## config.mk

```make
export PLATFORM = ihp-sg13g2
export DESIGN_NAME = dmem_miss_ctrl_flat
export DESIGN_NICKNAME = d
export VERILOG_FILES = /design/src/rtl/dmem_miss_ctrl_if.sv /design/src/rtl/dmem_miss_ctrl.sv /design/src/flat_wrapper.sv
export SDC_FILE = /design/constraint.sdc
export NUM_CORES = 1
export LEC_CHECK = 0
export ABC_AREA = 1
export ABC_CLOCK_PERIOD_IN_PS = 2600
export BUFFER_PORTS_ARGS = -buffer_cell sg13g2_buf_2
export CAP_MARGIN = 0
export CORE_MARGIN = 17
export CORE_UTILIZATION = 35
export DETAILED_ROUTE_END_ITERATION = 6
export GPL_ROUTABILITY_DRIVEN = 1
export GPL_TIMING_DRIVEN = 1
export SLEW_MARGIN = 20
export SYNTH_ARGS = -nofsm -noshare
export SYNTH_HDL_FRONTEND = slang
export SYNTH_SLANG_ARGS = --single-unit
```

## constraint.sdc

```tcl
create_clock -name clock -period 2.6 [get_ports clock]
set_input_delay 0.78 -clock clock [delete_from_list [all_inputs] [get_ports clock]]
set_output_delay 0.78 -clock clock [all_outputs]
set_load 0.02 [all_outputs]
```

## src/rtl/dmem_miss_ctrl_if.sv

```systemverilog
// Memory-side bus between the miss controller (master) and the data memory (slave).
interface dmem_miss_ctrl_if #(
  parameter int unsigned ADDR_W  = 10,
  parameter int unsigned BLOCK_W = 128
);
  logic               mem_ren;
  logic               mem_wen;
  logic [ADDR_W-1:0]  mem_block_address;
  logic [BLOCK_W-1:0] mem_din;
  logic               mem_ready;
  logic               mem_done;
  logic [BLOCK_W-1:0] mem_dout;

  modport master (
    output mem_ren,
    output mem_wen,
    output mem_block_address,
    output mem_din,
    input  mem_ready,
    input  mem_done,
    input  mem_dout
  );

  modport slave (
    input  mem_ren,
    input  mem_wen,
    input  mem_block_address,
    input  mem_din,
    output mem_ready,
    output mem_done,
    output mem_dout
  );
endinterface

```

## src/rtl/dmem_miss_ctrl.sv

```systemverilog
// Data-cache miss handler: optional dirty write-back, one-cycle gap, block fetch,
// one-cycle fill response, plus a per-operation watchdog that parks in an error state.
module dmem_miss_ctrl #(
  parameter int unsigned ADDR_W  = 10,
  parameter int unsigned BLOCK_W = 128,
  parameter int unsigned TIMEOUT = 64
) (
  input  logic               clock,
  input  logic               reset,
  input  logic               miss_req,
  input  logic               victim_dirty,
  input  logic [ADDR_W-1:0]  victim_addr,
  input  logic [BLOCK_W-1:0] victim_data,
  input  logic [ADDR_W-1:0]  fill_addr,
  output logic               busy,
  output logic               fill_valid,
  output logic [BLOCK_W-1:0] fill_data,
  output logic               err,
  dmem_miss_ctrl_if.master   mem
);

  localparam int unsigned CntW = (TIMEOUT > 2) ? $clog2(TIMEOUT) : 1;
  localparam logic [CntW-1:0] CntLast = CntW'(TIMEOUT - 1);

  typedef enum logic [2:0] {
    StIdle,
    StWb,
    StGap,
    StFill,
    StResp,
    StErr
  } state_e;

  state_e             state_q, state_d;
  logic [CntW-1:0]    cnt_q, cnt_d;
  logic [ADDR_W-1:0]  victim_addr_q, victim_addr_d;
  logic [BLOCK_W-1:0] victim_data_q, victim_data_d;
  logic [ADDR_W-1:0]  fill_addr_q, fill_addr_d;
  logic [BLOCK_W-1:0] fill_data_q, fill_data_d;

  // Next-state, request latching, watchdog and fill capture.
  always_comb begin
    state_d       = state_q;
    victim_addr_d = victim_addr_q;
    victim_data_d = victim_data_q;
    fill_addr_d   = fill_addr_q;
    fill_data_d   = fill_data_q;
    unique case (state_q)
      StIdle: begin
        if (miss_req) begin
          victim_addr_d = victim_addr;
          victim_data_d = victim_data;
          fill_addr_d   = fill_addr;
          state_d       = victim_dirty ? StWb : StFill;
        end
      end
      StWb: begin
        if (mem.mem_done) begin
          state_d = StGap;
        end else if (cnt_q == CntLast) begin
          state_d = StErr;
        end
      end
      StGap: state_d = StFill;
      StFill: begin
        // A response on the last allowed cycle still wins over the timeout.
        if (mem.mem_ready) begin
          fill_data_d = mem.mem_dout;
          state_d     = StResp;
        end else if (cnt_q == CntLast) begin
          state_d = StErr;
        end
      end
      StResp: state_d = StIdle;
      StErr:  state_d = StErr;
      default: state_d = StIdle;
    endcase

    // Every entry into WB/FILL is a state change, so clearing on any change suffices.
    cnt_d = cnt_q;
    if (state_d != state_q) begin
      cnt_d = '0;
    end else if (state_q == StWb || state_q == StFill) begin
      cnt_d = cnt_q + CntW'(1);
    end
  end

  // Outputs decoded purely from the state register and latched request.
  always_comb begin
    busy                  = (state_q != StIdle);
    fill_valid            = (state_q == StResp);
    err                   = (state_q == StErr);
    fill_data             = fill_data_q;
    mem.mem_ren           = (state_q == StFill);
    mem.mem_wen           = (state_q == StWb);
    mem.mem_block_address = '0;
    mem.mem_din           = '0;
    unique case (state_q)
      StWb: begin
        mem.mem_block_address = victim_addr_q;
        mem.mem_din           = victim_data_q;
      end
      StGap, StFill: mem.mem_block_address = fill_addr_q;
      default: mem.mem_block_address = '0;
    endcase
  end

  // State and datapath registers with synchronous reset.
  always_ff @(posedge clock) begin
    if (reset) begin
      state_q       <= StIdle;
      cnt_q         <= '0;
      victim_addr_q <= '0;
      victim_data_q <= '0;
      fill_addr_q   <= '0;
      fill_data_q   <= '0;
    end else begin
      state_q       <= state_d;
      cnt_q         <= cnt_d;
      victim_addr_q <= victim_addr_d;
      victim_data_q <= victim_data_d;
      fill_addr_q   <= fill_addr_d;
      fill_data_q   <= fill_data_d;
    end
  end

endmodule

```

## src/flat_wrapper.sv

```systemverilog
// flat-port wrapper written by rule: the top's interface ports become plain ports
module dmem_miss_ctrl_flat 
#(
  parameter int unsigned ADDR_W  = 10,
  parameter int unsigned BLOCK_W = 128,
  parameter int unsigned TIMEOUT = 64
)
  (clock, reset, miss_req, victim_dirty, victim_addr, victim_data, fill_addr, busy, fill_valid, fill_data, err, mem_mem_ren, mem_mem_wen, mem_mem_block_address, mem_mem_din, mem_mem_ready, mem_mem_done, mem_mem_dout);
  dmem_miss_ctrl_if #(.ADDR_W(ADDR_W), .BLOCK_W(BLOCK_W)) mem_i ();
  input  logic clock;
  input  logic reset;
  input  logic miss_req;
  input  logic victim_dirty;
  input  logic [ADDR_W-1:0] victim_addr;
  input  logic [BLOCK_W-1:0] victim_data;
  input  logic [ADDR_W-1:0] fill_addr;
  output logic busy;
  output logic fill_valid;
  output logic [BLOCK_W-1:0] fill_data;
  output logic err;
  output wire logic [$bits(mem_i.mem_ren)-1:0] mem_mem_ren;
  output wire logic [$bits(mem_i.mem_wen)-1:0] mem_mem_wen;
  output wire logic [$bits(mem_i.mem_block_address)-1:0] mem_mem_block_address;
  output wire logic [$bits(mem_i.mem_din)-1:0] mem_mem_din;
  input wire logic [$bits(mem_i.mem_ready)-1:0] mem_mem_ready;
  input wire logic [$bits(mem_i.mem_done)-1:0] mem_mem_done;
  input wire logic [$bits(mem_i.mem_dout)-1:0] mem_mem_dout;
  assign mem_mem_ren = mem_i.mem_ren;
  assign mem_mem_wen = mem_i.mem_wen;
  assign mem_mem_block_address = mem_i.mem_block_address;
  assign mem_mem_din = mem_i.mem_din;
  assign mem_i.mem_ready = mem_mem_ready;
  assign mem_i.mem_done = mem_mem_done;
  assign mem_i.mem_dout = mem_mem_dout;
  dmem_miss_ctrl #(.ADDR_W(ADDR_W), .BLOCK_W(BLOCK_W), .TIMEOUT(TIMEOUT)) u_core (.clock(clock), .reset(reset), .miss_req(miss_req), .victim_dirty(victim_dirty), .victim_addr(victim_addr), .victim_data(victim_data), .fill_addr(fill_addr), .busy(busy), .fill_valid(fill_valid), .fill_data(fill_data), .err(err), .mem(mem_i));
endmodule
```

==> Word-level counts from Yosys, hierarchy flattened <==
Cells that the tools add are included.
{ "op_classes": {"n_addsub": 1, "n_eq_ne": 7, "mux": 8, "reduce_logical": 7} }
{ "op_table": {"columns": ["operator", "count"], "rows": [
  ["2-to-1 mux 128 bit", 1],
  ["case mux 10 bit (2 select lines)", 1],
  ["case mux 3 bit (5 select lines)", 1],
  ["2-to-1 mux 3 bit", 4],
  ["adder 6 x 1 -> 6 bit, second input constant", 1],
  ["equality test 3 x 2 -> 1 bit, second input constant", 2],
  ["equality test 3 bit, second input constant", 2],
  ["equality test 6 bit, second input constant", 1],
  ["AND reduction 2 bit", 2],
  ["OR reduction 2 bit", 2],
  ["equality test 3 x 1 -> 1 bit, second input constant", 1],
  ["logical NOT 3 bit", 1],
  ["inequality test 3 bit", 1],
  ["nonzero test 3 bit", 1],
  ["2-to-1 mux 2 bit", 1],
  ["logical OR 1 bit", 1]
]} }
{ "totals": {"register_bits": 285, "in_bits": 282, "output_inout_bits": 271, "word_cells": 29} }

==> Depth between registers and ports, before layout <==
Gate-level depths: netlist (run 1).
{ "depth": {"word_depth": 6, "mapped_depth": 10, "ltp_nobuf": 10} }

==> Worst setup path after synthesis (run 1) <==
Ideal clock, no wire load.
{ "synth_timing": {"path_type": "reg2out", "startpoint": "reg u_core.state_q[2]", "endpoint": "out mem_mem_din[107]", "arrival_ns": 0.861, "required_time_ns": 1.820, "slack_ns": 0.959, "stages_incl_launch_ff": 8, "path_buffers": 2, "cell_sequence": "dfrbpq_1 -> inv_8 -> nand2_2 -> nor2_2 -> inv_1 -> buf_2 -> buf_4 -> nor2_1"} }
{ "synth_between": {"elab_chain_cells": 2} }
{ "synth_rtl": {"columns": ["element", "line_no", "text"], "rows": [
  ["from (decl)", "dmem_miss_ctrl.sv:34", "state_e state_q, state_d;"],
  ["from (signal assigned)", "dmem_miss_ctrl.sv:111", "state_q <= StIdle;"],
  ["from (signal assigned)", "dmem_miss_ctrl.sv:118", "state_q <= state_d;"],
  ["equality test 3 x 1 -> 1 bit", "dmem_miss_ctrl.sv:98", "unique case (state_q)"],
  ["2-to-1 mux 128 bit", "dmem_miss_ctrl.sv:98", null],
  ["to (decl)", "flat_wrapper.sv:24", "output wire logic [$bits(mem_i.mem_din)-1:0] mem_mem_din;"]
]} }
No other way between the ends.

==> Worst setup path after layout (run 1) <==
{ "layout_timing": {"startpoint": "reg u_core.state_q[2]", "endpoint": "out mem_mem_din[73]"} }
The elaborated chain is that of the path after synthesis.

==> results of run 1 <==
[worst min path at each step]
stage,startpoint,to,slack [ns],cells past startpoint
global route,u_core.victim_data_q[34],u_core.victim_data_q[34],0.30,2
detailed placement,u_core.victim_addr_q[0],u_core.victim_addr_q[0],0.28,2
CTS,u_core.victim_data_q[56],u_core.victim_data_q[56],0.29,2
floorplan,u_core.victim_addr_q[0],u_core.victim_addr_q[0],0.27,2
finish,u_core.victim_data_q[63],u_core.victim_data_q[63],0.29,2
global placement,u_core.victim_addr_q[9],u_core.victim_addr_q[9],0.28,2
[registers in the layout, summed over array words and instances (netlist names)]
register and flops:
u_core.fill_data 128, u_core.victim_addr_q 10, u_core.fill_addr_q 10, u_core.victim_data_q 128
u_core.state_q 3, u_core.cnt_q 6
[cell type report]
class	count	share of cell area (%)
flip-flops and latches	285	42.7
tie cells	285	6.32
repair buffers	732	19.5
inverters	287	4.83
clock buffers	50	6.26
multi-input cells	761	20.5
[logic make-up (layout without fill, tap and decap cells)]
group	Yosys count	in the layout	share of synthesized area (%)
AOI/OAI and AO/OA	567	567	21.9
xor gates and xnor gates	4	4	0.247
buffers and inverters	397	1069	12.2
DFF	285	285	59.3
other	1	285	0.0308
and+or+nand+nor	190	190	6.35
[power by group]
group / internal, mW / switching (mW) / total (mW)
logic: 0.577 / 1.12 / 1.70
clock network: 2.51 / 1.31 / 3.83
registers: 6.63 / 0.115 / 6.75
total: 9.72 / 2.55 / 12.3
[synthesized netlist by cell type (2+ instances only)]
cell type  number
buf_4          17
nor2b_1         2
dfrbpq_1      285
nand2_1        23
nor3_1          5
buf_1          29
inv_1         284
o21ai_1       288
xnor2_1         3
inv_2           2
a21oi_1       279
buf_8          17
nor2_2          4
nor2b_2         6
nand2_2         5
nand3_1         6
nor2_1        135
buf_2          47
nor3_2          2
[critical path, cell delays in order (launching register included)]
cell	delay (ns)
dfrbpq_1	0.23
inv_8	0.05
nand2_2	0.12
nor2_2	0.17
inv_2	0.18
buf_2	0.16
buf_1	0.15
nor2_1	0.10
buf_2	0.13
[per-layer routing]
metal / vias to the layer above / global-route usage (%) / routed length (um)
Metal1: 6467 / - / -
Metal2: 5254 / 19.3 / 29200
Metal3: 120 / 16.7 / 31800
Metal4: 8 / 0.0845 / 648
Metal5: - / 0 / 32
[cell usage in the layout, fill, tap and decap left out, drive strengths merged]
| master | netlist | final |
|---|---|---|
| nor3 | 7 | 7 |
| buf | 110 | 782 |
| o21ai | 288 | 288 |
| nand2 | 28 | 28 |
| xnor2 | 3 | 3 |
| inv | 287 | 287 |
| nand3 | 6 | 6 |
| a21oi | 279 | 279 |
| dfrbpq | 285 | 285 |
| nor2 | 139 | 139 |
| xor2 | 1 | 1 |
| nand2b | 2 | 2 |
| nor2b | 8 | 8 |
| tiehi | 1 | 285 |
[repair_timing]
| action | CTS | global route |
|---|---|---|
| setup endpoints to repair | 0 | 81 |
| gates resized for setup | 0 | 1 |
| hold buffers | 0 | 0 |
[per-stage QoR]
stage          total power, mW  cell area, um^2  setup slack (ns)  hold WS [ns]  util, %
6_report                  12.3            32700             0.210         0.288     49.2
5_1_grt                   12.7            32700            0.0259         0.303     49.2
4_1_cts                   12.3            32700            0.0158         0.291     49.2
3_5_place_dp              8.49            30700             0.359         0.284     46.1
3_3_place_gp              8.44            30700             0.447         0.277     46.1
2_1_floorplan             7.83            25600             0.959         0.266        -
==> summary.txt, run 1 <==
Synth
  – Count of cell types in the netlist: 24
  – Number of storage elements in the synthesis netlist: 285
  – Leading area contributor after synthesis: dfrbpq_1
  – Area share of the largest cell type after synthesis: 59.3%
  – Yosys synthesis warning count: 1
  – Synth Instances: 1,444
  – Largest cells by area after synthesis: dfrbpq_1 59%, o21ai_1 11%, a21oi_1 11%
  – Cell area after synthesis: 0.0235 mm^2
  – Post-Syn Area per Cell: 16.3 um^2
  – Primary FF master, synth: dfrbpq_1
  – Portion of the post-synthesis area used by sequential elements: 59.3%

Floorplan
  – Chip height: 293 um
  – DIE WIDTH: 293 um
  – Core Footprint: 0.0665 mm^2
  – Die footprint: 0.0860 mm^2
  – Number of tap cells added at floorplan: 0
  – Placement Rows: 68
  – Initial standard-cell utilization of the core: 35.4%
  – Number of placed I/O pins: 553

Global routing
  – Largest net degree at the start of global routing: 9
  – Antenna violations before repair: 0
  – Number of global-route vias before repair: 12,576
  – GRT Resource Usage Total: 9.00%
  – Overflow after GRT: 0
  – Global-route wire length before repair: 89,200 um

Power
  – Power per Cell Area: 375 mW/mm^2
  – Static leakage: 2290 nW
  – Largest voltage drop on the vdd net: 12,600 uV

Worst setup path
  – FF-to-FF setup slack: 0.94 ns
  – Capturing point of the worst reg2reg path: u_core.fill_data[46]
  – Termination of the worst setup path: mem_mem_din[73]
  – Worst setup path startpoint: u_core.state_q[2]
  – FF-to-FF Start: u_core.state_q[1]
  – Critical Path Fanout Max: 8
  – Data arrival time of the critical path: 1.61 ns
  – Endpoint class of the critical path: output pin
  – Required time of the critical path: 1.82 ns
  – Launching element type of the critical path: flip-flop
  – Worst-case reg-to-reg path depth: 8
  – Worst Path Class, Setup: flip-flop to output pin

Clock tree
  – Clock Latency Late Sink: 0.31 ns
  – CTS clk-pin slew, worst paths: 0.03 ns
  – CTS tree: done
  – Maximum clock insertion buffer count: 3
  – Number of CTS-inserted buffers: 45
  – Number of H-tree levels: 3
  – Buffer cell driving the clock tree root: buf_8
  – Total setup buffers inserted after CTS: 0
  – Number of clock sinks: 285

Place
  – Placer congestion estimate: 0.622
  – # placed instances: 2,350
  – Total of buffers placed on input and output ports: 552
  – Total half-perimeter wirelength after legalization and detailed placement: 52,000 um

Finish
  – Area growth, synth to finish: 39.1%
  – Final layout net count: 2,679
  – # diodes: 0
  – Sequential cell area: 0.0140 mm^2
  – Number of fill cells: 3,957
  – Fraction of layout instances using a drive strength above 1: 26.5%
  – Area of the multi-input gates: 0.00670 mm^2
  – Final cell count without fillers: 2,400

Outcome
  – Run status: finished, final reports clean

Detailed routing
  – Count of TritonRoute iterations in the first routing pass: 5
  – Via density: 4.94
  – Wire length per cell: 25.7 um
  – Detailed router's first-iteration violation count: 462
  – Detailed Route WL: 61,700 um
  – Count of antenna-violating nets left after detailed routing: 0
  – Overall via count from detail_route: 11,849
  – Detailed-route DRC error count: 0

STA
  – Final count of negative-setup-slack endpoints: 0
  – Worst-margin pin slew: 0.383 ns
  – Worst-case headroom to the max-slew limit: 84.7%
  – Post-route fraction of the period consumed by the critical path: 91.9%
  – Setup TNS after final layout: 0 ns
  – Max Clock Skew: 0.00547 ns
  – RSZ-0062 raised after global routing: no
  – Maximum clock frequency: 0.418 GHz
  – Number of hold violations in the final report: 0
  – Number of slew-limit violations in the final report: 0
  – Post-layout min period: 2.39 ns
  – Pins over their fanout limit: 0

Hold path
  – Min-Delay Path Class: flip-flop to flip-flop

Run
  – Count of maximum capacitance violations: 0
(Power assumes the default switching activity.)
==> run 2: changes to the inputs <==
BUFFER_PORTS_ARGS = not set   (was -buffer_cell sg13g2_buf_2)
DONT_BUFFER_PORTS = 1   (was not set)
==> run 2 against run 1 <==
Worst hold slack got worse by 0.0025 ns; clock power barely moved; final area fell by 12%; sequential cell count did not move; critical path depth fell by 1; non-clock buffer count fell by 433; maximum frequency fell by 0.58%; total power fell by 2.1%; global-route usage fell by 0.63 points; highest routed layer unchanged.
==> summary.txt, run 2 (same netlist as run 1, synthesis figures left out) <==
Outcome
  – Run status: finished, final reports clean

Place
  – Placer congestion estimate: 0.627
  – Total of buffers placed on input and output ports: 0
  – Total half-perimeter wirelength after legalization and detailed placement: 48,200 um

STA
  – Post-layout min period: 2.40 ns
  – Pins over their fanout limit: 0
  – RSZ-0062 raised after global routing: no
  – Final count of negative-setup-slack endpoints: 0
  – Worst-margin pin slew: 0.656 ns
  – Worst-case headroom to the max-slew limit: 73.9%
  – Post-route fraction of the period consumed by the critical path: 92.4%
  – Final-layout worst hold slack: 0.285 ns
  – Maximum clock frequency: 0.416 GHz
  – Max Clock Skew: 0.0101 ns
  – Number of hold violations in the final report: 0
  – Number of slew-limit violations in the final report: 0
  – Setup TNS after final layout: 0 ns

Floorplan
  – Number of placed I/O pins: 553
  – Die footprint: 0.0860 mm^2
  – Core Footprint: 0.0665 mm^2
  – Number of tap cells added at floorplan: 0
  – Initial standard-cell utilization of the core: 35.4%
  – Placement Rows: 68
  – Chip height: 293 um
  – DIE WIDTH: 293 um

Power
  – Static leakage: 2490 nW
  – Clk network pwr share: 31.6%
  – P_int: 9.55 mW
  – Power per Cell Area: 417 mW/mm^2
  – Largest voltage drop on the vdd net: 3960 uV
  – Fraction of power spent switching nets: 20.4%
  – Combinational fraction of design power: 11.5%
  – Seq pwr share: 56.9%
  – Switching pwr: 2.46 mW

Finish
  – Most common cell after layout, fill and taps aside: o21ai_1
  – Area growth, synth to finish: 22.4%
  – Fraction of layout instances using a drive strength above 1: 10.6%
  – Top library cells by usage in the layout, fill and taps aside: 288 x o21ai_1, 285 x dfrbpq_1, 285 x tiehi
  – # diodes: 0
  – Final layout net count: 2,246

Clock tree
  – Number of H-tree levels: 3
  – Buffer cell driving the clock tree root: buf_8
  – Post-CTS Hold Buffers: 0
  – Total setup buffers inserted after CTS: 0
  – Number of clock sinks: 285
  – Clock Latency Late Sink: 0.32 ns
  – Number of CTS-inserted buffers: 45
  – CTS clk-pin slew, worst paths: 0.03 ns
  – Maximum clock insertion buffer count: 3
  – CTS tree: done
  – Post-CTS resize count: 0

Run
  – Count of maximum capacitance violations: 0

Global routing
  – Overflow after GRT: 0
  – Global-route wire length before repair: 82,000 um
  – Largest net degree at the start of global routing: 9
  – GRT Resource Usage Total: 8.37%
  – Antenna violations before repair: 0
  – Number of global-route vias before repair: 10,779

Worst setup path
  – Launching element type of the critical path: flip-flop
  – Data arrival time of the critical path: 1.62 ns
  – Required time of the critical path: 1.82 ns
  – Endpoint class of the critical path: output pin
  – Critical Path Fanout Max: 7
  – Worst Path Class, Setup: flip-flop to output pin

Hold path
  – Min-Delay Path Class: flip-flop to flip-flop

Detailed routing
  – Detailed Route WL: 57,000 um
  – Count of TritonRoute iterations in the first routing pass: 4
  – Wire length per cell: 29.0 um
  – Detailed router's first-iteration violation count: 521
  – Overall via count from detail_route: 10,517
  – Count of antenna-violating nets left after detailed routing: 0
  – Via density: 5.35
  – Detailed-route DRC error count: 0
## run 2: cell types whose count changed in the layout (fill, tap and decap cells not counted)
cell / delta
buf_2: -427
buf_1: -6
inv_1: +1
inv_2: -1
## run 2: worst paths after layout
check / start / end / slack (ns) / cells after the start
setup / recovery: u_core.state_q[2] / mem_mem_block_address[2] / 0.20 / 7
hold / removal: u_core.victim_addr_q[2] / u_core.victim_addr_q[2] / 0.29 / 2
setup reg to reg: u_core.state_q[1] / u_core.victim_data_q[88] / 1.02 / 8
hold reg to reg: u_core.victim_addr_q[2] / u_core.victim_addr_q[2] / 0.29 / 2
## run 2: cell type report
class | count | area, um^2
fill | 4047 | 37700
sequential | 285 | 14000
multi-input combinational | 761 | 6700
timing repair buffer | 299 | 2450
tie | 285 | 2070
clock buffer | 50 | 2050
inverter | 287 | 1580
## run 2: metrics by stage
stage / power (mW) / instances / cell area [um^2] / setup slack, ns / util (%)
after CTS: 12.1 / 1967 / 28800 / 0.124 / 43.3
after global placement: 8.22 / 1917 / 26800 / 0.506 / 40.2
after detailed placement: 8.26 / 1917 / 26800 / 0.487 / 40.2
final: 12.0 / 1967 / 28800 / 0.196 / 43.3
after floorplan: 7.83 / 1728 / 25600 / 0.959 / -
after global routing: 12.4 / 1967 / 28800 / 0.0242 / 43.3
## run 2: metal layers
layer	vias to the layer above	global-route usage, %	wire length [um]
Metal5	-	0	34
Metal4	2	0.174	1090
Metal3	186	15.6	29700
Metal2	4733	17.9	26200
Metal1	5596	-	-
## run 2: power by group through the flow
stage               combinational, mW  clock, mW  sequential, mW
detailed placement               1.37          0            6.89
CTS                              1.38       3.85            6.84
floorplan                        1.00          0            6.82
global placement                 1.34          0            6.88
finish                           1.38       3.80            6.83
global route                     1.55       4.02            6.86
## run 2: worst max-delay path, cell delays in order, from the launching register on
cell and delay, ns:
dfrbpq_1 0.24, inv_8 0.05, nand2_2 0.12, nor2_2 0.08, buf_1 0.23, buf_1 0.31
nand2_1 0.11, o21ai_1 0.16
==> run 3: changes to the inputs <==
MAX_ROUTING_LAYER = Metal4   (was not set)
==> run 3 against run 2 <==
Final area is the same; sequential cell count is the same; highest routed layer is now Metal4; clock skew shrank 0.0016 ns; count of clock-buffer cells in the layout is the same; worst hold slack is essentially flat; combinational power is essentially flat; setup slack lost 0.017 ns; clock power is essentially flat; via count grew 0.22%.
==> summary.txt, run 3 (same netlist as run 1, synthesis figures left out) <==
Outcome
  – Run status: finished, final reports clean

Clock tree
  – Post-CTS Hold Buffers: 0
  – Buffer cell driving the clock tree root: buf_8
  – Number of clock sinks: 285
  – Maximum clock insertion buffer count: 3
  – Number of CTS-inserted buffers: 45
  – Clock Latency Late Sink: 0.32 ns
  – Total setup buffers inserted after CTS: 0
  – CTS tree: done
  – Post-CTS resize count: 0
  – Number of H-tree levels: 3
  – CTS clk-pin slew, worst paths: 0.03 ns

Power
  – Post-layout power: 12.0 mW
  – Power per Cell Area: 417 mW/mm^2
  – Largest voltage drop on the vdd net: 3950 uV
  – Static leakage: 2490 nW

Hold path
  – Worst Hold End: u_core.victim_addr_q[2]
  – Beginning of the worst hold path: u_core.victim_addr_q[2]
  – Min-Delay Path Class: flip-flop to flip-flop
  – Number of cells on the worst hold path: 2

Worst setup path
  – Capturing point of the worst reg2reg path: u_core.fill_data[97]
  – Required time of the critical path: 1.82 ns
  – Launching element type of the critical path: flip-flop
  – FF-to-FF Start: u_core.state_q[1]
  – Worst Path Class, Setup: flip-flop to output pin
  – FF-to-FF setup slack: 1.04 ns
  – Data arrival time of the critical path: 1.64 ns
  – Critical Path Fanout Max: 7
  – Worst-case reg-to-reg path depth: 8
  – Endpoint class of the critical path: output pin

Place
  – Total of buffers placed on input and output ports: 0
  – Post-placement cell area: 0.0268 mm^2
  – Total half-perimeter wirelength after legalization and detailed placement: 48,200 um
  – Post-Place Worst Slack: 0.487 ns
  – Placer congestion estimate: 0.792
  – # placed instances: 1,917

Finish
  – Most common cell after layout, fill and taps aside: o21ai_1
  – Util after Layout: 43.3%
  – Final cell area excluding filler cells: 0.0288 mm^2
  – Number of fill cells: 4,047
  – Fraction of layout instances using a drive strength above 1: 10.6%
  – Final layout net count: 2,246
  – Top library cells by usage in the layout, fill and taps aside: 288 x o21ai_1, 285 x dfrbpq_1, 285 x tiehi
  – # diodes: 0
  – Final cell count without fillers: 1,967
  – Area growth, synth to finish: 22.4%

Floorplan
  – Number of placed I/O pins: 553
  – Chip height: 293 um
  – Number of tap cells added at floorplan: 0
  – DIE WIDTH: 293 um
  – Die footprint: 0.0860 mm^2
  – Core Footprint: 0.0665 mm^2
  – Placement Rows: 68
  – Initial standard-cell utilization of the core: 35.4%

Global routing
  – GRT Resource Usage Total: 11.6%
  – Largest net degree at the start of global routing: 9
  – Number of global-route vias before repair: 10,885
  – Antenna violations before repair: 0
  – Global-route wire length before repair: 82,100 um
  – Overflow after GRT: 0

Detailed routing
  – Detailed Route WL: 57,100 um
  – Via density: 5.36
  – Detailed router's first-iteration violation count: 518
  – Detailed-route DRC error count: 0
  – Wire length per cell: 29.0 um
  – Count of TritonRoute iterations in the first routing pass: 4
  – Overall via count from detail_route: 10,540
  – Count of antenna-violating nets left after detailed routing: 0

STA
  – Post-route fraction of the period consumed by the critical path: 93.1%
  – Final critical-path setup slack: 0.180 ns
  – Maximum clock frequency: 0.413 GHz
  – Setup TNS after final layout: 0 ns
  – Number of hold violations in the final report: 0
  – Max Clock Skew: 0.00850 ns
  – Final count of negative-setup-slack endpoints: 0
  – Post-layout min period: 2.42 ns
  – Number of slew-limit violations in the final report: 0
  – Worst-margin pin slew: 0.683 ns
  – Final-layout worst hold slack: 0.286 ns
  – Worst-case headroom to the max-slew limit: 72.8%
  – Pins over their fanout limit: 0
  – RSZ-0062 raised after global routing: no

Run
  – Count of maximum capacitance violations: 0
## run 3: cell counts in the layout (fill, tap and decap cells not counted)
No cell type changed its count.
## run 3: layer usage
layer / global-route usage, % / vias to the layer above / wire (um) / part of all wire, %
Metal5: - / - / 0 / 0
Metal4: 0.174 / 0 / 1070 / 1.9
Metal3: 15.6 / 157 / 29800 / 52
Metal2: 17.9 / 4782 / 26200 / 46
Metal1: - / 5601 / - / -
## run 3: power breakdown
group          switching [mW]  internal (mW)
Clock                    1.29           2.51
Sequential              0.199           6.63
Combinational           0.969          0.408
## run 3: how the worst max path moves through the flow
stage,start,end,slack (ns),cells after the start
floorplan,u_core.state_q[2],mem_mem_din[107],0.96,7
global placement,u_core.state_q[2],mem_mem_block_address[9],0.51,7
detailed placement,u_core.state_q[2],mem_mem_block_address[9],0.49,7
CTS,u_core.state_q[2],mem_mem_block_address[9],0.12,7
global route,u_core.state_q[2],mem_mem_block_address[9],0.02,7
finish,u_core.state_q[2],mem_mem_block_address[9],0.18,7
## run 3: critical path: stages, from the launching register on
cell      delay [ns]
dfrbpq_1        0.24
inv_8           0.05
nand2_2         0.12
nor2_2          0.08
buf_1           0.23
buf_1           0.31
nand2_1         0.10
o21ai_1         0.19
## run 3: cell type report
type | instances | area [um^2] | area share [%]
Clock buffer | 50 | 2050 | 7.12
Timing Repair Buffer | 299 | 2450 | 8.51
Inverter | 287 | 1580 | 5.48
Multi-Input combinational cell | 761 | 6700 | 23.2
Tie cell | 285 | 2070 | 7.18
Sequential cell | 285 | 14000 | 48.5
